===== src/rtl/pipe_pkg.sv =====
// Shared definitions for the EX/MEM slice: datapath widths, ALU function codes
// and the widths of the fields packed into each lane of the EX/MEM register.
package pipe_pkg;

  localparam int unsigned W          = 32;
  localparam int unsigned RW         = 5;
  localparam int unsigned CTRL_MEM_W = 3;
  localparam int unsigned CTRL_WB_W  = 2;
  localparam int unsigned CTRL_W     = CTRL_MEM_W + CTRL_WB_W;
  localparam int unsigned EXMEM_W    = CTRL_W + 2 * W + RW + 2;

  typedef enum logic [2:0] {
    ALU_ADD = 3'b000,
    ALU_SUB = 3'b001,
    ALU_AND = 3'b010,
    ALU_OR  = 3'b011,
    ALU_XOR = 3'b100,
    ALU_NOR = 3'b101,
    ALU_SLT = 3'b110,
    ALU_SLL = 3'b111
  } alu_fun_e;

endpackage


===== src/rtl/alu32.sv =====
// Combinational ALU for one execute lane: result, zero flag and signed
// overflow (add/sub only).
module alu32 #(
  parameter int unsigned W = 32
) (
  input  logic [W-1:0] A,
  input  logic [W-1:0] B,
  input  logic [2:0]   fun,
  output logic [W-1:0] y,
  output logic         zero,
  output logic         ovf
);
  import pipe_pkg::*;

  always_comb begin
    y   = '0;
    ovf = 1'b0;
    case (fun)
      ALU_ADD: begin
        y   = A + B;
        ovf = (A[W-1] == B[W-1]) && (y[W-1] != A[W-1]);
      end
      ALU_SUB: begin
        y   = A - B;
        ovf = (A[W-1] != B[W-1]) && (y[W-1] != A[W-1]);
      end
      ALU_AND: y = A & B;
      ALU_OR:  y = A | B;
      ALU_XOR: y = A ^ B;
      ALU_NOR: y = ~(A | B);
      ALU_SLT: y = {{(W-1){1'b0}}, ($signed(A) < $signed(B))};
      ALU_SLL: y = A << B[4:0];
      default: y = '0;
    endcase
  end

  assign zero = (y == '0);

endmodule


===== src/rtl/exe_mem_stage.sv =====
// Dual-lane execute stage: operand/destination muxing, one ALU per lane, and
// the EX/MEM pipeline register with reset > flush > stall priority.
module exe_mem_stage #(
  parameter int unsigned W  = 32,
  parameter int unsigned RW = 5
) (
  input  logic          reloj,
  input  logic          resetEX,
  input  logic          stallEX,
  input  logic          flushEX,
  input  logic [2:0]    ALU_FUN1,
  input  logic [2:0]    ALU_FUN2,
  input  logic          SEL_ALU1,
  input  logic          SEL_ALU2,
  input  logic          SEL_REG1,
  input  logic          SEL_REG2,
  input  logic [2:0]    ctrl_MEM_exe1,
  input  logic [2:0]    ctrl_MEM_exe2,
  input  logic [1:0]    ctrl_WB_exe1,
  input  logic [1:0]    ctrl_WB_exe2,
  input  logic [W-1:0]  A1,
  input  logic [W-1:0]  A2,
  input  logic [W-1:0]  DOB_exe1,
  input  logic [W-1:0]  DOB_exe2,
  input  logic [W-1:0]  imm_ext_exe1,
  input  logic [W-1:0]  imm_ext_exe2,
  input  logic [RW-1:0] rt_exe1,
  input  logic [RW-1:0] rt_exe2,
  input  logic [RW-1:0] rd_exe1,
  input  logic [RW-1:0] rd_exe2,
  output logic [W-1:0]  ALU_mem1,
  output logic [W-1:0]  ALU_mem2,
  output logic [W-1:0]  DOB_mem1,
  output logic [W-1:0]  DOB_mem2,
  output logic [RW-1:0] dest_mem1,
  output logic [RW-1:0] dest_mem2,
  output logic [2:0]    ctrl_MEM_mem1,
  output logic [2:0]    ctrl_MEM_mem2,
  output logic [1:0]    ctrl_WB_mem1,
  output logic [1:0]    ctrl_WB_mem2,
  output logic          zero_mem1,
  output logic          zero_mem2,
  output logic          ovf_mem1,
  output logic          ovf_mem2
);
  import pipe_pkg::*;

  localparam int unsigned LANE_W = CTRL_W + 2 * W + RW + 2;
  localparam int unsigned DATA_W = LANE_W - CTRL_W;

  logic [W-1:0]  b1, b2, y1, y2;
  logic [RW-1:0] dest1, dest2;
  logic          z1, z2, o1, o2;
  logic [LANE_W-1:0] lane1_d, lane2_d, lane1_q, lane2_q;

  assign b1    = SEL_ALU1 ? imm_ext_exe1 : DOB_exe1;
  assign b2    = SEL_ALU2 ? imm_ext_exe2 : DOB_exe2;
  assign dest1 = SEL_REG1 ? rd_exe1 : rt_exe1;
  assign dest2 = SEL_REG2 ? rd_exe2 : rt_exe2;

  alu32 #(.W(W)) u_alu1 (.A(A1), .B(b1), .fun(ALU_FUN1), .y(y1), .zero(z1), .ovf(o1));
  alu32 #(.W(W)) u_alu2 (.A(A2), .B(b2), .fun(ALU_FUN2), .y(y2), .zero(z2), .ovf(o2));

  // Lane layout MSB..LSB: ctrl_MEM, ctrl_WB, ALU, DOB, dest, zero, ovf
  assign lane1_d = {ctrl_MEM_exe1, ctrl_WB_exe1, y1, DOB_exe1, dest1, z1, o1};
  assign lane2_d = {ctrl_MEM_exe2, ctrl_WB_exe2, y2, DOB_exe2, dest2, z2, o2};

  // Flush only clears the control slice; data still loads and is don't-care.
  always_ff @(posedge reloj) begin
    if (resetEX) begin
      lane1_q <= '0;
      lane2_q <= '0;
    end else if (flushEX) begin
      lane1_q <= {{CTRL_W{1'b0}}, lane1_d[DATA_W-1:0]};
      lane2_q <= {{CTRL_W{1'b0}}, lane2_d[DATA_W-1:0]};
    end else if (!stallEX) begin
      lane1_q <= lane1_d;
      lane2_q <= lane2_d;
    end
  end

  assign {ctrl_MEM_mem1, ctrl_WB_mem1, ALU_mem1, DOB_mem1, dest_mem1, zero_mem1, ovf_mem1} = lane1_q;
  assign {ctrl_MEM_mem2, ctrl_WB_mem2, ALU_mem2, DOB_mem2, dest_mem2, zero_mem2, ovf_mem2} = lane2_q;

endmodule


===== config.mk =====
export PLATFORM = asap7
export DESIGN_NAME = exe_mem_stage
export DESIGN_NICKNAME = d
export VERILOG_FILES = /design/src/rtl/pipe_pkg.sv /design/src/rtl/alu32.sv /design/src/rtl/exe_mem_stage.sv
export SDC_FILE = /design/constraint.sdc
export NUM_CORES = 1
export LEC_CHECK = 0
export CAP_MARGIN = 20
export CORE_MARGIN = 1.2
export CORE_UTILIZATION = 50
export CORNER = BC
export CTS_BUF_LIST = BUFx2_ASAP7_75t_R BUFx4_ASAP7_75t_R BUFx8_ASAP7_75t_R
export DETAILED_ROUTE_END_ITERATION = 12
export DONT_BUFFER_PORTS = 1
export GPL_TIMING_DRIVEN = 0
export HOLD_SLACK_MARGIN = 3.0
export PLACE_DENSITY_LB_ADDON = 0.2
export RECOVER_POWER = 50
export SETUP_SLACK_MARGIN = 50.0
export SLEW_MARGIN = 20
export SYNTH_ARGS = -nofsm -noshare
export SYNTH_HDL_FRONTEND = slang
export SYNTH_SLANG_ARGS = --single-unit

===== constraint.sdc =====
# times in ps, capacitances in fF
create_clock -name reloj -period 729 [get_ports reloj]
set_input_delay 145.8 -clock reloj [delete_from_list [all_inputs] [get_ports reloj]]
set_output_delay 145.8 -clock reloj [all_outputs]
set_load 2 [all_outputs]

===== asap7_excerpts/config.mk =====
# Some lines of asap7/config.mk
# A value set with ?= is a default, which the design's own settings replace.
export DONT_USE_CELLS          = *x1p*_ASAP7* *xp*_ASAP7*
export DONT_USE_CELLS          += SDF* ICG*
export MIN_ROUTING_LAYER       ?= M2
export MIN_CLK_ROUTING_LAYER   ?= M4
export MAX_ROUTING_LAYER       ?= M7

===== asap7_excerpts/tech.lef =====
# Some lines of asap7/lef/asap7_tech_1x_201209.lef
LAYER M1
  TYPE ROUTING ;
  DIRECTION VERTICAL ;
  PITCH 0.036 ;
  WIDTH 0.018 ;
END M1
LAYER M2
  TYPE ROUTING ;
  DIRECTION HORIZONTAL ;
  WIDTH 0.018 ;
  PITCH 0.045 0.036 ;
END M2
LAYER M3
  TYPE ROUTING ;
  DIRECTION VERTICAL ;
  PITCH 0.036 ;
  WIDTH 0.018 ;
END M3
LAYER M4
  TYPE ROUTING ;
  DIRECTION HORIZONTAL ;
  PITCH 0.048 ;
  WIDTH 0.024 ;
END M4
LAYER M5
  TYPE ROUTING ;
  DIRECTION VERTICAL ;
  PITCH 0.048 ;
  WIDTH 0.024 ;
END M5
LAYER M6
  TYPE ROUTING ;
  DIRECTION HORIZONTAL ;
  PITCH 0.064 ;
  WIDTH 0.032 ;
END M6
LAYER M7
  TYPE ROUTING ;
  DIRECTION VERTICAL ;
  PITCH 0.064 ;
  WIDTH 0.032 ;
  TYPE ROUTING ;
  DIRECTION VERTICAL ;
END M7
# Some lines of asap7/lef/asap7sc7p5t_28_R_1x_220121a.lef
SITE asap7sc7p5t
  CLASS CORE ;
  SIZE 0.054 BY 0.270 ;
END asap7sc7p5t

===== asap7_excerpts/setRC.tcl =====
# Some lines of asap7/setRC.tcl
# kohm/um and fF/um, for estimates until the routed wires are extracted.
set_layer_rc -layer M2 -resistance 4.62311E-02 -capacitance 1.84542E-01
set_layer_rc -layer M3 -resistance 3.63251E-02 -capacitance 1.53955E-01
set_layer_rc -layer M4 -resistance 2.03083E-02 -capacitance 1.89434E-01
set_layer_rc -layer M5 -resistance 1.93005E-02 -capacitance 1.71593E-01
set_layer_rc -layer M6 -resistance 1.18619E-02 -capacitance 1.76146E-01
set_layer_rc -layer M7 -resistance 1.25311E-02 -capacitance 1.47030E-01
set_wire_rc -signal -resistance 3.23151E-02 -capacitance 1.73323E-01
set_wire_rc -clock -resistance 5.13971E-02 -capacitance 1.44549E-01

===== asap7_excerpts/cells.lib =====
/* An excerpt, not the whole library; the values are those that the flow read. Cells: for some kinds
   of gate, the type with the most total area after synthesis of run 1. It also covers part of the
   worst setup path after layout of run 1. Delay tables are given for some arcs of that path, cut to
   the rows and columns near its slews and loads. Where several tables fit an arc's edges, the
   slowest sets its delay; tables that set no delay on this path are left out. The other tables are
   samples, cut to their first index points. All files have the units and conditions of the first.
   Other cells, attributes and tables are omitted. */
/* asap7/lib/NLDM/asap7sc7p5t_AO_RVT_FF_nldm_211120.lib.gz */
library (asap7sc7p5t_AO_RVT_FF_nldm_211120) {
  delay_model : table_lookup;
  capacitive_load_unit (1,ff);
  leakage_power_unit : "1pW";
  time_unit : "1ps";
  voltage_unit : "1V";
  nom_temperature : 0;
  nom_voltage : 0.77;
  operating_conditions (PVT_0P77V_0C) {
    process : 1;
    temperature : 0;
    voltage : 0.77;
  }
  cell (AO21x1_ASAP7_75t_R) {
    area : 0.08748;
    leakage_power () {
      value : 82.0151;
    }
    pin (Y) {
      direction : output;
      function : "(A1 * A2) + (B)";
    }
    pin (A1) {
      direction : input;
      capacitance : 0.620008;
    }
    pin (A2) {
      direction : input;
      capacitance : 0.634173;
    }
    pin (B) {
      direction : input;
      capacitance : 0.634463;
    }
  }
}
/* asap7/lib/NLDM/asap7sc7p5t_OA_RVT_FF_nldm_211120.lib.gz */
library (asap7sc7p5t_OA_RVT_FF_nldm_211120) {
  cell (OA211x2_ASAP7_75t_R) {
    area : 0.11664;
    leakage_power () {
      value : 109.87;
    }
    pin (Y) {
      direction : output;
      function : "(A1 * B * C) + (A2 * B * C)";
    }
    pin (A1) {
      direction : input;
      capacitance : 0.541166;
    }
    pin (A2) {
      direction : input;
      capacitance : 0.570419;
    }
    pin (B) {
      direction : input;
      capacitance : 0.437017;
    }
    pin (C) {
      direction : input;
      capacitance : 0.447261;
    }
  }
}
/* asap7/lib/NLDM/asap7sc7p5t_SIMPLE_RVT_FF_nldm_211120.lib.gz */
library (asap7sc7p5t_SIMPLE_RVT_FF_nldm_250407) {
  lu_table_template (delay_template_7x7) {
    variable_1 : input_net_transition;
    variable_2 : total_output_net_capacitance;
  }
  cell (AND2x2_ASAP7_75t_R) {
    area : 0.08748;
    cell_leakage_power : 91.3895;
    leakage_power () {
      value : 91.3895;
    }
    pin (Y) {
      direction : output;
      function : "(A * B)";
    }
    pin (A) {
      direction : input;
      capacitance : 0.565527;
    }
    pin (B) {
      direction : input;
      capacitance : 0.577011;
    }
  }
  cell (AND5x1_ASAP7_75t_R) {
    area : 0.11664;
    pin (Y) {
      direction : output;
      function : "(A * B * C * D * E)";
      timing () {
        related_pin : "D";
        timing_sense : positive_unate;
        timing_type : combinational;
        cell_rise (delay_template_7x7) {
          index_1 ("10, 20");
          index_2 ("5.76, 11.52");
          values ( \
            "43.6827, 59.6158", \
            "45.0067, 60.9195" \
          );
        }
      }
    }
    pin (A) {
      direction : input;
      capacitance : 0.565781;
    }
    pin (B) {
      direction : input;
      capacitance : 0.521039;
    }
    pin (C) {
      direction : input;
      capacitance : 0.519626;
    }
    pin (D) {
      direction : input;
      capacitance : 0.519304;
    }
    pin (E) {
      direction : input;
      capacitance : 0.560405;
    }
  }
  cell (MAJx2_ASAP7_75t_R) {
    area : 0.13122;
    cell_leakage_power : 132.383;
    leakage_power () {
      value : 132.383;
    }
    pin (Y) {
      direction : output;
      function : "(A * B) + (A * C) + (B * C)";
    }
    pin (A) {
      direction : input;
      capacitance : 0.660089;
    }
    pin (B) {
      direction : input;
      capacitance : 1.2507;
    }
    pin (C) {
      direction : input;
      capacitance : 1.07706;
    }
  }
  cell (NOR2x1_ASAP7_75t_R) {
    area : 0.08748;
    pin (Y) {
      direction : output;
      function : "(!A * !B)";
      timing () {
        related_pin : "B";
        timing_sense : negative_unate;
        timing_type : combinational;
        cell_fall (delay_template_7x7) {
          index_1 ("20, 40");
          index_2 ("1.44, 2.88");
          values ( \
            "11.4265, 15.6103", \
            "14.5169, 20.0074" \
          );
        }
      }
    }
    pin (A) {
      direction : input;
      capacitance : 1.08944;
    }
    pin (B) {
      direction : input;
      capacitance : 1.10419;
    }
  }
  cell (OR4x1_ASAP7_75t_R) {
    area : 0.10206;
    pin (Y) {
      direction : output;
      function : "(A) + (B) + (C) + (D)";
      timing () {
        related_pin : "C";
        timing_sense : positive_unate;
        timing_type : combinational;
        cell_fall (delay_template_7x7) {
          index_1 ("10, 20, 40, 80");
          index_2 ("0.72, 1.44");
          values ( \
            "25.9044, 28.7735", \
            "27.6714, 30.5369", \
            "30.6466, 33.6204", \
            "35.292, 38.3431" \
          );
        }
      }
    }
    pin (A) {
      direction : input;
      capacitance : 0.65693;
    }
    pin (B) {
      direction : input;
      capacitance : 0.613645;
    }
    pin (C) {
      direction : input;
      capacitance : 0.612334;
    }
    pin (D) {
      direction : input;
      capacitance : 0.630443;
    }
  }
  cell (XNOR2x2_ASAP7_75t_R) {
    area : 0.16038;
    pin (Y) {
      direction : output;
      function : "(A * B) + (!A * !B)";
      timing () {
        related_pin : "B";
        timing_sense : negative_unate;
        timing_type : combinational;
        when : "!A";
        cell_fall (delay_template_7x7) {
          index_1 ("10, 20");
          index_2 ("5.76, 11.52");
          values ( \
            "32.6001, 39.9901", \
            "34.5213, 41.9206" \
          );
        }
      }
    }
    pin (A) {
      direction : input;
      capacitance : 1.08224;
    }
    pin (B) {
      direction : input;
      capacitance : 1.01434;
    }
  }
}
/* asap7/lib/NLDM/asap7sc7p5t_SEQ_RVT_FF_nldm_220123.lib */
library (asap7sc7p5t_SEQ_RVT_FF_nldm_220123) {
  power_lut_template (passive_power_template_7x1) {
    variable_1 : input_transition_time;
  }
  cell (DFFHQNx1_ASAP7_75t_R) {
    area : 0.2916;
    leakage_power () {
      value : 150.698;
    }
    pin (QN) {
      direction : output;
      function : "IQN";
    }
    pin (CLK) {
      direction : input;
      capacitance : 0.52201;
      internal_power () {
        when : "(!D * !QN)";
        fall_power (passive_power_template_7x1) {
          index_1 ("5, 10");
          values ( \
            "0.729938, 0.724046" \
          );
        }
      }
    }
    pin (D) {
      direction : input;
      capacitance : 0.62135;
    }
    ff (IQN,IQNN) {
      clocked_on : "CLK";
      next_state : "!D";
    }
  }
}

Word-level counts from Yosys, hierarchy flattened
Index checks and enable logic that the tools add are counted.

Output and inout port bits: 152. Word-level logic and storage cells: 64. Flip-flop bits (word level): 152.

Mux-type cells: 12. Bitwise operators: 8. Shift-type cells: 2. Add/subtract/negate cells: 4. Reduce and logical (&&, ||, !) cells: 9. Equal/unequal tests: 23. Order comparisons: 2.

Operator list (number): $pmux W32 S8 (2); $mux W71 (4); $add A32 B32 Y32 (2); $and A32 B32 Y32 (2); $logic_not A32 Y1 (2); $lt A32 B32 Y1 (2); $mux W32 (2); $not A32 Y32 (2); $or A32 B32 Y32 (2); $shl A32 B5 Y32 (2); $sub A32 B32 Y32 (2); $xor A32 B32 Y32 (2); $eq A3 B3 Y1 const B (8); $eq A3 B2 Y1 const B (4); $mux W5 (2); $eq A3 B1 Y1 const B (2); $logic_not A3 Y1 (2); $ne A1 B1 Y1 (6); $logic_and A1 B1 Y1 (4); $pmux W1 S2 (2); $eq A1 B1 Y1 (2); $ne A2 B1 Y1 const B (1); $reduce_or A2 Y1 (1).

Longest topological paths before layout
Gate-level depths: netlist of run 1.

Depth after elaboration: 7. Gate-level depth with buffers: 24. Mapped depth without buffers: 22.

Cells and area by module
From an unflattened synthesis of run 1, not the netlist that was laid out.

Cell total of the unflattened synthesis: 3519. Area total of the unflattened synthesis: 385.087 um^2.

Modules (own cells, without submodules): alu32 (times used 2, area each 141.032 um^2, seq. area each 0.000 um^2, cells an instance 1344); exe_mem_stage (times used 1, area each 103.022 um^2, seq. area each 44.323 um^2, cells an instance 831).

Worst setup path after synthesis of run 1
No wires, ideal clock.

Path type: input -> register. Start point: input port SEL_ALU2. End point: register lane2_q[1]. Slack: 72.3 ps. Stages: 24. Data arrival time: 641.4 ps. Cells stage by stage: BUFx6f -> BUFx12f -> BUFx12f -> NAND2x1 -> OA21x2 -> XNOR2x2 -> OR4x1 -> AOI211x1 -> OA21x2 -> AO21x1 -> AO21x1 -> AOI21x1 -> FAx1 -> NOR2x1 -> OA211x2 -> OR3x1 -> NOR2x1 -> AND4x1 -> AND4x1 -> AND4x1 -> AND5x1 -> AND5x1 -> AND5x1 -> AO33x2.

Word-level cells in the longest chain between the ends: 7.

RTL lines: start, declared (line exe_mem_stage.sv:14) `input logic SEL_ALU2,`; $mux W32 * (line exe_mem_stage.sv:57) `assign b2 = SEL_ALU2 ? imm_ext_exe2 : DOB_exe2;`; branches (longest 2 deep; another with $sub A32 B32 Y32); $pmux W32 S8 * (line alu32.sv:18) `case (fun)`; $logic_not A32 Y1 * (line alu32.sv:37) `assign zero = (y == '0);`; $mux W71 (line exe_mem_stage.sv:76) `end else if (!stallEX) begin`; $mux W71 * (line exe_mem_stage.sv:73) `end else if (flushEX) begin`; end signal, assigned (line exe_mem_stage.sv:75) `lane2_q <= {{CTRL_W{1'b0}}, lane2_d[DATA_W-1:0]};`; end signal, assigned (line exe_mem_stage.sv:78) `lane2_q <= lane2_d;`; end, declared (line exe_mem_stage.sv:54) `logic [LANE_W-1:0] lane1_d, lane2_d, lane1_q, lane2_q;`.

Every way passes the cells marked *. The select of a mux whose other input is x is not followed. A chain may end at the register's enable or synchronous reset.

Worst setup path after layout of run 1
Ends and elaborated chain as after synthesis.

Cells and area after synthesis of run 1, for the excerpt's cell types
Instances and area: DFFHQNx1 (number 152, area 44.323 um^2); OA211x2 (number 287, area 33.476 um^2); AO21x1 (number 380, area 33.242 um^2); AND2x2 (number 313, area 27.381 um^2); MAJx2 (number 174, area 22.832 um^2); XNOR2x2 (number 136, area 21.812 um^2); NOR2x1 (number 73, area 6.386 um^2); OR4x1 (number 13, area 1.327 um^2); AND5x1 (number 11, area 1.283 um^2); other types (37) (number 1669, area 164.798 um^2); all cells (number 3208, area 356.860 um^2).

Slew, load and delay along the final worst setup path of run 1
With extracted wires. A load is pins plus wire; the timer also models wire resistance, so a delay can differ from the table's value at that load.

Path type: input -> register. Input arrival: 145.8 ps.

Arcs: BUFx6f (pins A to Y, transitions fall to fall, input wire delay 0.1 ps, slew at the input 0.4 ps, load capacitance 9.22 fF, cell delay 12.9 ps, arrival at the output 158.8 ps); BUFx12f (pins A to Y, transitions fall to fall, input wire delay 0.7 ps, slew at the input 12.3 ps, load capacitance 12.08 fF, cell delay 15.4 ps, arrival at the output 174.9 ps); BUFx12f (pins A to Y, transitions fall to fall, input wire delay 2.3 ps, slew at the input 12.6 ps, load capacitance 14.01 fF, cell delay 16.2 ps, arrival at the output 193.4 ps); NAND2x1 (pins A to Y, transitions fall to rise, input wire delay 2.1 ps, slew at the input 13.1 ps, load capacitance 2.80 fF, cell delay 16.1 ps, arrival at the output 211.6 ps); OA21x2 (pins B to Y, transitions rise to rise, input wire delay 0.2 ps, slew at the input 22.5 ps, load capacitance 4.14 fF, cell delay 23.6 ps, arrival at the output 235.4 ps); XNOR2x2 (pins B to Y, transitions rise to fall, input wire delay 0.5 ps, slew at the input 17.1 ps, load capacitance 6.15 fF, cell delay 34.1 ps, arrival at the output 269.9 ps); OR4x1 (pins C to Y, transitions fall to fall, input wire delay 0.6 ps, slew at the input 21.5 ps, load capacitance 1.42 fF, cell delay 30.6 ps, arrival at the output 301.1 ps); AOI211x1 (pins B to Y, transitions fall to rise, input wire delay 0.2 ps, slew at the input 14.1 ps, load capacitance 4.72 fF, cell delay 26.2 ps, arrival at the output 327.5 ps); OA21x2 (pins A2 to Y, transitions rise to rise, input wire delay 1.4 ps, slew at the input 48.7 ps, load capacitance 4.23 fF, cell delay 28.7 ps, arrival at the output 357.6 ps); AO21x1 (pins A2 to Y, transitions rise to rise, input wire delay 0.3 ps, slew at the input 17.9 ps, load capacitance 3.35 fF, cell delay 22.9 ps, arrival at the output 380.8 ps); AO21x1 (pins A2 to Y, transitions rise to rise, input wire delay 0.7 ps, slew at the input 23.6 ps, load capacitance 3.82 fF, cell delay 25.1 ps, arrival at the output 406.6 ps); AOI21x1 (pins A2 to Y, transitions rise to fall, input wire delay 0.7 ps, slew at the input 26.6 ps, load capacitance 4.42 fF, cell delay 17.3 ps, arrival at the output 424.6 ps); FAx1 (pins B to CON, transitions fall to rise, input wire delay 0.6 ps, slew at the input 26.7 ps, load capacitance 1.18 fF, cell delay 23.6 ps, arrival at the output 448.9 ps); NOR2x1 (pins B to Y, transitions rise to fall, input wire delay 0.1 ps, slew at the input 36.6 ps, load capacitance 2.08 fF, cell delay 16.2 ps, arrival at the output 465.2 ps); OA211x2 (pins A1 to Y, transitions fall to fall, input wire delay 0.4 ps, slew at the input 21.8 ps, load capacitance 0.96 fF, cell delay 25.0 ps, arrival at the output 490.5 ps); OR3x1 (pins A to Y, transitions fall to fall, input wire delay 0.1 ps, slew at the input 10.0 ps, load capacitance 3.05 fF, cell delay 26.1 ps, arrival at the output 516.8 ps); NOR2x1 (pins B to Y, transitions fall to rise, input wire delay 0.9 ps, slew at the input 21.0 ps, load capacitance 0.76 fF, cell delay 9.4 ps, arrival at the output 527.0 ps); AND4x1 (pins D to Y, transitions rise to rise, input wire delay 0.1 ps, slew at the input 11.9 ps, load capacitance 0.78 fF, cell delay 22.5 ps, arrival at the output 549.6 ps); AND4x1 (pins D to Y, transitions rise to rise, input wire delay 0.1 ps, slew at the input 11.3 ps, load capacitance 0.74 fF, cell delay 22.4 ps, arrival at the output 572.0 ps); AND4x1 (pins D to Y, transitions rise to rise, input wire delay 0.1 ps, slew at the input 10.8 ps, load capacitance 1.30 fF, cell delay 24.5 ps, arrival at the output 596.6 ps); AND5x1 (pins D to Y, transitions rise to rise, input wire delay 0.2 ps, slew at the input 14.2 ps, load capacitance 1.38 fF, cell delay 32.1 ps, arrival at the output 628.9 ps); AND5x1 (pins E to Y, transitions rise to rise, input wire delay 0.2 ps, slew at the input 16.0 ps, load capacitance 1.39 fF, cell delay 32.4 ps, arrival at the output 661.5 ps); AND5x1 (pins D to Y, transitions rise to rise, input wire delay 0.3 ps, slew at the input 15.9 ps, load capacitance 0.77 fF, cell delay 30.7 ps, arrival at the output 692.4 ps); AO33x2 (pins B3 to Y, transitions rise to rise, input wire delay 0.1 ps, slew at the input 12.6 ps, load capacitance 0.66 fF, cell delay 21.2 ps, arrival at the output 713.7 ps).

Data arrival time: 713.8 ps. Data required time: 771.9 ps. Slack: 58.1 ps.

==> impl_metrics.tcl, run 1 <==
set metrics [dict create \
    die_x_um 29.12 \
    fin_nets 3470 \
    hold_ws_ps 41.31 \
    hpwl_um 11160 \
    crit_buf_inv 3 \
    hold_viol 0 \
    ios 388 \
    area_delta_synth_final_pct 3.469 \
    cts_root_buffer "BUFx8" \
    final_cells 3487 \
    reg2reg_depth 4 \
    crit_slowest_cell "XNOR2x2" \
    cts_hold_buf 0 \
    setup-violations-final 0 \
    regArea_um2 44.32 \
    cts_tree "done" \
    via_per_inst 9.852 \
    worst_slew_pin_slew_ps 77.65 \
    yosys.area.top_type "DFFHQNx1" \
    syn-cell-area_um2 356.9 \
    grt_pass1_vias 28840 \
    slowest_delay_ps 34 \
    crit_arrival_ps 714 \
    status "finished, final reports clean" \
    die_h_um 29.12 \
    ant_nets 0 \
    crit_required_ps 772 \
    synth_warnings 1 \
    nFillCells 3966 \
    setup_tns_ps 0 \
    dr_total_vias 34350 \
    drt_iter0_markers 1111 \
    ir_worst_vdd_mv 2.861 \
    wl_per_cell_um 3.842 \
    start_util 0.5066 \
    final_util 0.5242 \
    multiInputGateArea_um2 278.2 \
    fin_crit_sh 0.9203 \
    setup.worst_path.end "lane2_q[1]$_SDFFE_PP0P_" \
    grtUsageTotal 0.1784 \
    grt_pass1_wl_um 18600 \
    worstSetupStartpointType "input pin" \
    ys_seq_elements 152 \
    r2r_end "lane1_q[40]$_SDFFE_PP0P_" \
    r2r_start "lane1_q[40]$_SDFFE_PP0P_" \
    slew_violations 0 \
    synth_area_per_cell_um2 0.1112 \
    antenna_cells 0 \
    synthDominantCellAreaShare 0.1242 \
    rows 98 \
    cts_buffers 17 \
    ys_async_sr_fraction 0 \
    clk_pin_slew_worst_paths_ps 14 \
    ys_seq_area_frac 0.1242 \
    first_pass_iters 5 \
    synthCells 3208 \
    synth_nets 3450 \
    skew_ps 0 \
    cp_cell_sequence "BUFx6f > BUFx12f > BUFx12f > NAND2x1 > OA21x2 > XNOR2x2 > OR4x1 > AOI211x1 > OA21x2 > AO21x1 > AO21x1 > AOI21x1 > FAx1 > NOR2x1 > OA211x2 > OR3x1 > NOR2x1 > AND4x1 > AND4x1 > AND4x1 > AND5x1 > AND5x1 > AND5x1 > AO33x2" \
    min_period_ps 670.9 \
    ff2ff_setup_slack_ps 626 \
    clock-sinks 152 \
    critPathLaunch "SEL_ALU2" \
    endpoint_kind "flop" \
    place_inst 3454 \
    cts-htree-levels 4 \
    grt_max_degree 17 \
    clock_path_buffers 2 \
    cp_max_fo 10 \
    yosys.cell_types.count 46 \
    die_area_um2 847.7 \
    design.core.area_um2 704.4 \
    drc 0 \
    routed_wl_um 13400 \
    powerDensity_mw_per_mm2 4327 \
    cp_top_family "simple AND/OR/NAND/NOR gates" \
    leakage_nw 239.3 \
    place_congestion 0.6808 \
    crit_cells 24 \
    synth_flop_cell "DFFHQNx1" \
    synth.area.top_cells "DFFHQNx1 12%, OA211x2 9.4%, AO21x1 9.3%" \
    critPathKind "input pin to flop" \
    grt_overflow_total 0 \
    rsz0062_at_grt "false" \
    total_power_mw 1.598 \
    relSlewSlack 0.7573 \
    drive_gt1_frac 0.4674 \
    fmaxAchievable_mhz 1491 \
    port_buffers 0 \
    insertion_delay_ps 51 \
    maxCapViolCount 0 \
    hold_class "flop to flop" \
]
==> worst reg2reg max path: cells and delay by family, from the launching register on <==
kind	cells	stage delay, ps
AO/OA/AOI/OAI	1	12
buffers and inverters	1	16
flip-flops	1	35
AND/OR/NAND/NOR	2	35
==> flip-flops by register name, indices dropped and copies added (netlist names) <==
name	count
lane1_q	76
lane2_q	76
==> cells in the final DEF, fill, tap and decap left out, types with 13 or more instances in the layout <==
master,netlist,routed
AO31x2,26,26
NAND2x1,156,156
OA211x2,287,287
XNOR2x2,136,136
INVx1,307,307
AND2x2,313,313
OR4x1,13,13
BUFx8,0,19
BUFx2,244,245
OA21x2,133,133
NOR2x1,73,73
AOI21x1,70,70
OAI21x1,68,68
AO21x1,380,380
AND3x1,111,111
AND4x1,54,54
AO32x1,40,40
OR2x2,76,76
AOI221x1,27,27
AO221x1,112,112
MAJx2,174,174
AO22x1,18,18
BUFx3,14,15
OR3x1,74,74
AO211x2,37,37
DFFHQNx1,152,152
AOI211x1,27,27
==> metal layers <==
layer | GRT usage | routed length [um] | share of wire | up-vias
M4 | 0.1256 | 2881 | 0.22 | 517
M6 | 0.006444 | 54 | 0.0040 | 2
M1 | - | - | - | 11700
M5 | 0.04608 | 565 | 0.042 | 26
M3 | 0.3159 | 5629 | 0.42 | 3918
M7 | 0.0009150 | 6 | 0.00045 | -
M2 | 0.3886 | 4257 | 0.32 | 18190
==> worst min-delay path by stage <==
stage	depth (start not counted)	from	end
2_1_floorplan	1	lane1_q[0]$_SDFFE_PP0P_	lane1_q[0]$_SDFFE_PP0P_
3_5_place_dp	1	lane2_q[69]$_SDFFE_PP0P_	lane2_q[69]$_SDFFE_PP0P_
3_3_place_gp	1	lane1_q[0]$_SDFFE_PP0P_	lane1_q[0]$_SDFFE_PP0P_
4_1_cts	1	lane2_q[69]$_SDFFE_PP0P_	lane2_q[69]$_SDFFE_PP0P_
5_1_grt	1	lane2_q[69]$_SDFFE_PP0P_	lane2_q[69]$_SDFFE_PP0P_
6_report	1	lane2_q[69]$_SDFFE_PP0P_	lane2_q[69]$_SDFFE_PP0P_
==> synthesized netlist by cell type, drive strengths merged (40+ instances only) <==
cell	number
AND2	313
AND3	111
AND4	54
AO21	381
AO221	112
AO32	40
AOI21	70
BUF	269
DFFHQN	152
INV	307
MAJ	174
NAND2	157
NOR2	73
OA21	133
OA211	287
OAI21	68
OR2	76
OR3	74
XNOR2	137
==> where the power goes <==
part           switching [mW]  internal, mW  leakage, nW
registers              0.0108         0.349         24.3
clock network           0.140         0.130         3.77
logic                   0.530         0.438          211
==> metrics by stage <==
| step | setup WS [ps] | cell area [um^2] |
|---|---|---|
| after global placement | 4.995 | 364.0 |
| after global routing | 51.13 | 369.2 |
| after floorplan | 72.29 | 356.9 |
| after detailed placement | 3.085 | 364.0 |
| after CTS | 66.22 | 369.2 |
| final | 58.12 | 369.2 |
==> what timing repair did <==
item	in CTS	in global routing
gates resized for setup	0	0
endpoints found under the hold margin	0	0
setup buffers	0	1
endpoints found under the setup margin	0	1
==> logic make-up after synthesis <==
family          after synthesis  share of synthesized area
compound gates             1261                     0.4222
fa+ha+maj                   180                    0.06741
flops                       152                     0.1242
simple gates                897                     0.2261
xor+xnor                    142                    0.06386
buf+inv                     576                    0.09622
==> layout make-up <==
type,count,area share
inverter,307,0.03637
sequential,152,0.1200
tap,246,0.01943
buffer,269,0.05662
clock inverter,12,0.004659
multi-input combinational,2480,0.7534
timing repair buffer,1,0.0002369
clock buffer,20,0.009200
Power figures use the tool's default switching activity.
==> inputs of run 2 (changes only) <==
--- a/config.mk
+++ b/config.mk
@@ -12,12 +12,14 @@
 export CTS_BUF_LIST = BUFx2_ASAP7_75t_R BUFx4_ASAP7_75t_R BUFx8_ASAP7_75t_R
 export DETAILED_ROUTE_END_ITERATION = 12
 export DONT_BUFFER_PORTS = 1
-export GPL_TIMING_DRIVEN = 0
 export HOLD_SLACK_MARGIN = 3.0
 export PLACE_DENSITY_LB_ADDON = 0.2
 export RECOVER_POWER = 50
 export SETUP_SLACK_MARGIN = 50.0
+export SKIP_CTS_REPAIR_TIMING = 1
 export SLEW_MARGIN = 20
 export SYNTH_ARGS = -nofsm -noshare
 export SYNTH_HDL_FRONTEND = slang
+export SYNTH_HIERARCHICAL = 1
+export SYNTH_MINIMUM_KEEP_SIZE = 0
 export SYNTH_SLANG_ARGS = --single-unit
==> impl_metrics.tcl, run 2 <==
set metrics [dict create \
    grt_pass1_vias 29610 \
    die_x_um 30.15 \
    reg2reg_depth 3 \
    ant_nets 0 \
    synth_area_per_cell_um2 0.1094 \
    cts_buffers 17 \
    grtUsageTotal 0.1648 \
    routed_wl_um 13070 \
    rsz0062_at_grt "false" \
    place_inst 3507 \
    crit_required_ps 778 \
    ys_seq_area_frac 0.1151 \
    r2r_end "lane2_q[65]$_SDFFE_PP0P_" \
    yosys.area.top_type "DFFHQNx1" \
    min_path_cells 2 \
    multiInputGateArea_um2 299.3 \
    regArea_um2 44.32 \
    design.core.area_um2 762.9 \
    grt_pass1_wl_um 18400 \
    worst_slew_pin_slew_ps 406.0 \
    synth_warnings 34 \
    grt_max_degree 155 \
    clock-sinks 152 \
    antenna_cells 0 \
    drt_iter0_markers 1034 \
    hold_class "flop to flop" \
    hold_viol 0 \
    synth_common_cells "451 x AO21x1, 370 x INVx1, 347 x OA211x2" \
    slew_violations 50 \
    fin_crit_sh 0.8391 \
    hpwl_um 10330 \
    insertion_delay_ps 53 \
    final_common_cell "AO21x1" \
    setup-violations-final 0 \
    die_h_um 30.15 \
    synth.most_common_cell "AO21x1" \
    die_area_um2 909.1 \
    powerDensity_mw_per_mm2 4286 \
    violations "slew limit" \
    place_congestion 0.6797 \
    min_period_ps 611.7 \
    crit_buf_inv 4 \
    synth.area.top_cells "DFFHQNx1 12%, OA211x2 11%, AO21x1 10%" \
    ios 388 \
    synthCells 3519 \
    first_pass_iters 4 \
    yosys.cell_types.count 54 \
    ir_worst_vdd_mv 1.732 \
    crit_arrival_ps 660 \
    cp_cell_sequence "INVx1 > BUFx3 > AO21x1 > BUFx3 > INVx1 > OA211x2 > OR3x1 > OA211x2 > AOI21x1 > AOI211x1 > OA211x2 > OR3x4 > AND3x1 > AND5x1 > AND2x4 > AO21x1 > OA211x2" \
    fmaxAchievable_mhz 1635 \
    syn-cell-area_um2 385.1 \
    port_buffers 0 \
    pre_cts_slack_ps 71.51 \
    r2r_start "lane2_q[65]$_SDFFE_PP0P_" \
    fin_nets 3513 \
    area_delta_synth_final_pct -2.665 \
    cts_root_buffer "BUFx8" \
    relSlewSlack -0.2688 \
    slowest_delay_ps 65 \
    setup_tns_ps 0 \
    status "complete, but fails checks" \
    ys_async_sr_fraction 0 \
    leakage_nw 238.3 \
    cp_top_family "compound AO/OA/AOI/OAI gates" \
    rows 102 \
    dr_total_vias 34960 \
    crit_top_cell "OA211x2" \
    wl_per_cell_um 3.692 \
    ff2ff_setup_slack_ps 636 \
    synth_flop_cell "DFFHQNx1" \
    ys_seq_elements 152 \
    min_from "lane1_q[24]$_SDFFE_PP0P_" \
    skew_ps 0 \
    endpoint_kind "flop" \
    synthDominantCellAreaShare 0.1151 \
    worstSetupStartpointType "input pin" \
    cts-htree-levels 4 \
    final_cells 3539 \
    clk_pin_slew_worst_paths_ps 17 \
    nFillCells 4146 \
    top_regs "lane1_q (76), lane2_q (76)" \
    cts_tree "done" \
    synth_nets 3761 \
    crit_slowest_cell "INVx1" \
    maxCapViolCount 0 \
    clock_path_buffers 2 \
    via_per_inst 9.879 \
    critPathKind "input pin to flop" \
    start_util 0.5048 \
    cp_max_fo 34 \
    timing.final.ws_setup_ps 117.3 \
    drc 0 \
    hold_end "lane1_q[24]$_SDFFE_PP0P_" \
    drive_gt1_frac 0.3899 \
    grt_overflow_total 0 \
    layout_common_cells "449 x AO21x1, 370 x INVx1, 347 x OA211x2, 278 x AND2x2, 218 x NAND2x1" \
]
[run 2: changes by cell type after synthesis, sizes merged, moves of 29 or more]
| cell | previous run | this run |
|---|---|---|
| AND2 | 313 | 284 |
| AO21 | 381 | 453 |
| AO221 | 112 | 44 |
| INV | 307 | 375 |
| MAJ | 174 | 86 |
| NAND2 | 157 | 219 |
| OA211 | 287 | 347 |
| OR3 | 74 | 124 |
| XNOR2 | 137 | 76 |
| XOR2 | 5 | 80 |
[run 2: routing by layer]
layer  wire length [um]  vias up  track usage
M4                 2399      402      0.09445
M3                 5730     3408       0.3065
M6                   17        0            0
M7                    0        -            0
M1                    -    12260            -
M2                 4389    18880       0.3660
M5                  530       20      0.04213
[run 2: metrics by stage]
step	util	total power, mW	hold slack, ps	instance area (um^2)
floorplan	-	1.279	55.92	385.1
global placement	0.4849	1.322	57.60	369.9
detailed placement	0.4849	1.328	57.52	369.9
CTS	0.4912	1.587	58.12	374.8
global route	0.4913	1.647	58.70	374.8
finish	0.4913	1.606	57.96	374.8
[run 2: cell families (layout without fill, tap and decap cells)]
family / count (synthesis) / after routing / share of synthesized area
AO/OA/AOI/OAI: 1432 / 1432 / 0.4338
XOR/XNOR: 156 / 156 / 0.06505
adder cells (fa/ha/maj): 92 / 92 / 0.03249
buffers and inverters: 668 / 432 / 0.1078
flip-flops: 152 / 152 / 0.1151
AND/OR/NAND/NOR: 1019 / 1019 / 0.2457
[run 2: worst register-to-register path: stages (launching register included)]
cell and delay, ps:
DFFHQNx1 35, INVx1 15, AND3x1 21, OA21x2 17
[run 2: where the power goes]
| group | switching [mW] | internal [mW] |
|---|---|---|
| Sequential | 0.00764 | 0.348 |
| Combinational | 0.531 | 0.455 |
| Clock | 0.145 | 0.119 |
| Total | 0.684 | 0.922 |
[run 2: cell type report]
type	count	share of cell area
clock buffer	18	0.008130
clock inverter	13	0.004784
inverter	375	0.04403
multi-input combinational	2699	0.7984
sequential	152	0.1183
tap	256	0.01992
timing repair buffer	26	0.006457
[run 2: worst max path at each step]
| stage | startpoint | to | slack (ps) | cells after the start |
|---|---|---|---|---|
| finish | SEL_ALU1 | lane1_q[1]$_SDFFE_PP0P_ | 117 | 17 |
| global route | SEL_ALU2 | lane2_q[1]$_SDFFE_PP0P_ | 112 | 23 |
| detailed placement | SEL_ALU2 | lane2_q[1]$_SDFFE_PP0P_ | 72 | 23 |
| global placement | SEL_ALU2 | lane2_q[1]$_SDFFE_PP0P_ | 77 | 23 |
| CTS | SEL_ALU2 | lane2_q[1]$_SDFFE_PP0P_ | 134 | 23 |
| floorplan | SEL_ALU1 | lane1_q[1]$_SDFFE_PP0P_ | 117 | 24 |
==> inputs of run 3 (changes only) <==
==> constraint.sdc (replaced) <==
# times in ps, capacitances in fF
create_clock -name reloj -period 498 [get_ports reloj]
set_input_delay 99.6 -clock reloj [delete_from_list [all_inputs] [get_ports reloj]]
set_output_delay 99.6 -clock reloj [all_outputs]
set_load 2 [all_outputs]
==> impl_metrics.tcl, run 3 (synthesis results as in run 2) <==
set metrics [dict create \
    clock_path_buffers 2 \
    min_path_cells 2 \
    multiInputGateArea_um2 300.1 \
    timing.final.ws_setup_ps 17.68 \
    pre_cts_slack_ps -52.25 \
    cts_tree "done" \
    cts_buffers 17 \
    r2r_start "lane2_q[65]$_SDFFE_PP0P_" \
    clk_pin_slew_worst_paths_ps 16 \
    hold_class "flop to flop" \
    nFillCells 4187 \
    die_h_um 30.15 \
    seq_power_share 0.197 \
    hold_viol 0 \
    r2r_end "lane2_q[65]$_SDFFE_PP0P_" \
    finalInstanceArea_um2 420.9 \
    insertion_delay_ps 56 \
    status "finished, final reports clean" \
    p_switching_mw 1.084 \
    min_period_ps 480.3 \
    drc 0 \
    relSlewSlack 0.3485 \
    ant_nets 0 \
    die_x_um 30.15 \
    fmaxAchievable_mhz 2082 \
    fin_nets 3981 \
    ff2ff_setup_slack_ps 406 \
    clock-sinks 152 \
    area_delta_synth_final_pct 9.295 \
    ir_worst_vdd_mv 2.404 \
    grt_pass1_wl_um 19640 \
    grtUsageTotal 0.1768 \
    worstSetupStartpointType "input pin" \
    leakage_nw 276.5 \
    rsz0062_at_grt "true" \
    maxCapViolCount 0 \
    rows 102 \
    first_pass_iters 5 \
    drive_gt1_frac 0.4757 \
    top_regs "lane1_q (76), lane2_q (76)" \
    powerDensity_mw_per_mm2 6287 \
    cts_root_buffer "BUFx8" \
    reg2reg_depth 3 \
    crit_required_ps 547 \
    min_from "lane1_q[20]$_SDFFE_PP0P_" \
    hpwl_um 11330 \
    final_util 0.5517 \
    grt_max_degree 155 \
    crit_arrival_ps 530 \
    power_frac_clock 0.162 \
    grt_overflow_total 0 \
    port_buffers 0 \
    final_common_cell "BUFx3" \
    total_power_mw 2.646 \
    via_per_inst 9.329 \
    skew_ps 0 \
    critPathKind "input pin to flop" \
    combPwrFrac 0.640 \
    worst_slew_pin_slew_ps 208.5 \
    antenna_cells 0 \
    cp_max_fo 33 \
    place_congestion 0.7131 \
    dpl-instance-area_um2 412.0 \
    wl_per_cell_um 3.500 \
    endpoint_kind "flop" \
    setup-violations-final 0 \
    slew_violations 0 \
    layout_common_cells "465 x BUFx3, 425 x AO21x1, 362 x INVx1, 347 x OA211x2, 274 x AND2x2" \
    intPower_mw 1.562 \
    die_area_um2 909.1 \
    swShare 0.4095 \
    drt_iter0_markers 1115 \
    hold_end "lane1_q[20]$_SDFFE_PP0P_" \
    routed_wl_um 14030 \
    start_util 0.5048 \
    fin_crit_sh 0.9645 \
    cts-htree-levels 4 \
    dr_total_vias 37390 \
    design.core.area_um2 762.9 \
    grt_pass1_vias 32350 \
    regArea_um2 44.32 \
    ios 388 \
]
run 3: changes by cell type in the layout (fill, tap and decap cells not counted), sizes merged:
cell,delta
BUF,+468
INV,-6
CKINVDC,+7
run 3: power by group through the flow:
stage               Sequential (mW)  Combinational [mW]  Clock [mW]
global route                  0.523                1.73       0.449
finish                        0.521                1.69       0.430
detailed placement            0.536                1.66           0
floorplan                     0.535                1.35           0
CTS                           0.522                1.66       0.436
global placement              0.536                1.65           0
run 3: layer usage:
layer	track usage	share of wire	wire length, um	vias to the layer above
M3	0.3666	0.48	6732	3706
M2	0.3491	0.29	4134	19850
M7	0.0007399	0.00043	6	-
M6	0	0.00021	3	2
M5	0.08152	0.077	1076	10
M1	-	-	-	13190
M4	0.06465	0.15	2074	635
run 3: worst max path at each step:
| stage | startpoint | endpoint | slack [ps] | cells past startpoint |
|---|---|---|---|---|
| 2_1_floorplan | SEL_ALU2 | lane2_q[1]$_SDFFE_PP0P_ | -42 | 23 |
| 3_3_place_gp | SEL_ALU1 | lane1_q[1]$_SDFFE_PP0P_ | -47 | 22 |
| 3_5_place_dp | SEL_ALU1 | lane1_q[1]$_SDFFE_PP0P_ | -52 | 22 |
| 4_1_cts | SEL_ALU2 | lane2_q[1]$_SDFFE_PP0P_ | 18 | 23 |
| 5_1_grt | SEL_ALU1 | lane1_q[1]$_SDFFE_PP0P_ | 16 | 22 |
| 6_report | SEL_ALU2 | lane2_q[1]$_SDFFE_PP0P_ | 18 | 22 |
run 3: per-stage QoR:
step                setup TNS, ps  hold WS, ps  std cells
floorplan                  -82.89        55.92       3519
global placement           -116.8        57.74       3969
detailed placement         -129.1        57.47       3969
CTS                             0        49.85       4001
global route                    0        55.13       4008
finish                          0        57.98       4008
run 3: area by class of cell:
cell class                 instances  share of cell area
clock buffer                      18            0.007483
clock inverter                    14            0.008418
inverter                         375             0.04070
multi-input combinational       2699              0.7131
sequential                       152              0.1053
tap                              256             0.01774
timing repair buffer             494              0.1073
run 3: critical path, stage by stage:
cell     delay (ps)
INVx11           11
BUFx3            16
AO21x2           20
INVx2             9
AO21x1           20
AO22x2           23
AOI21x1          11
OA21x2           22
OAI21x1          12
AO21x1           22
AOI21x1          10
MAJx2            21
FAx1             28
INVx1             8
AO222x2          28
OA211x2          30
OA221x2          23
OA211x2          27
AND5x1           20
AND2x4           14
AO21x1           14
OA211x2          25
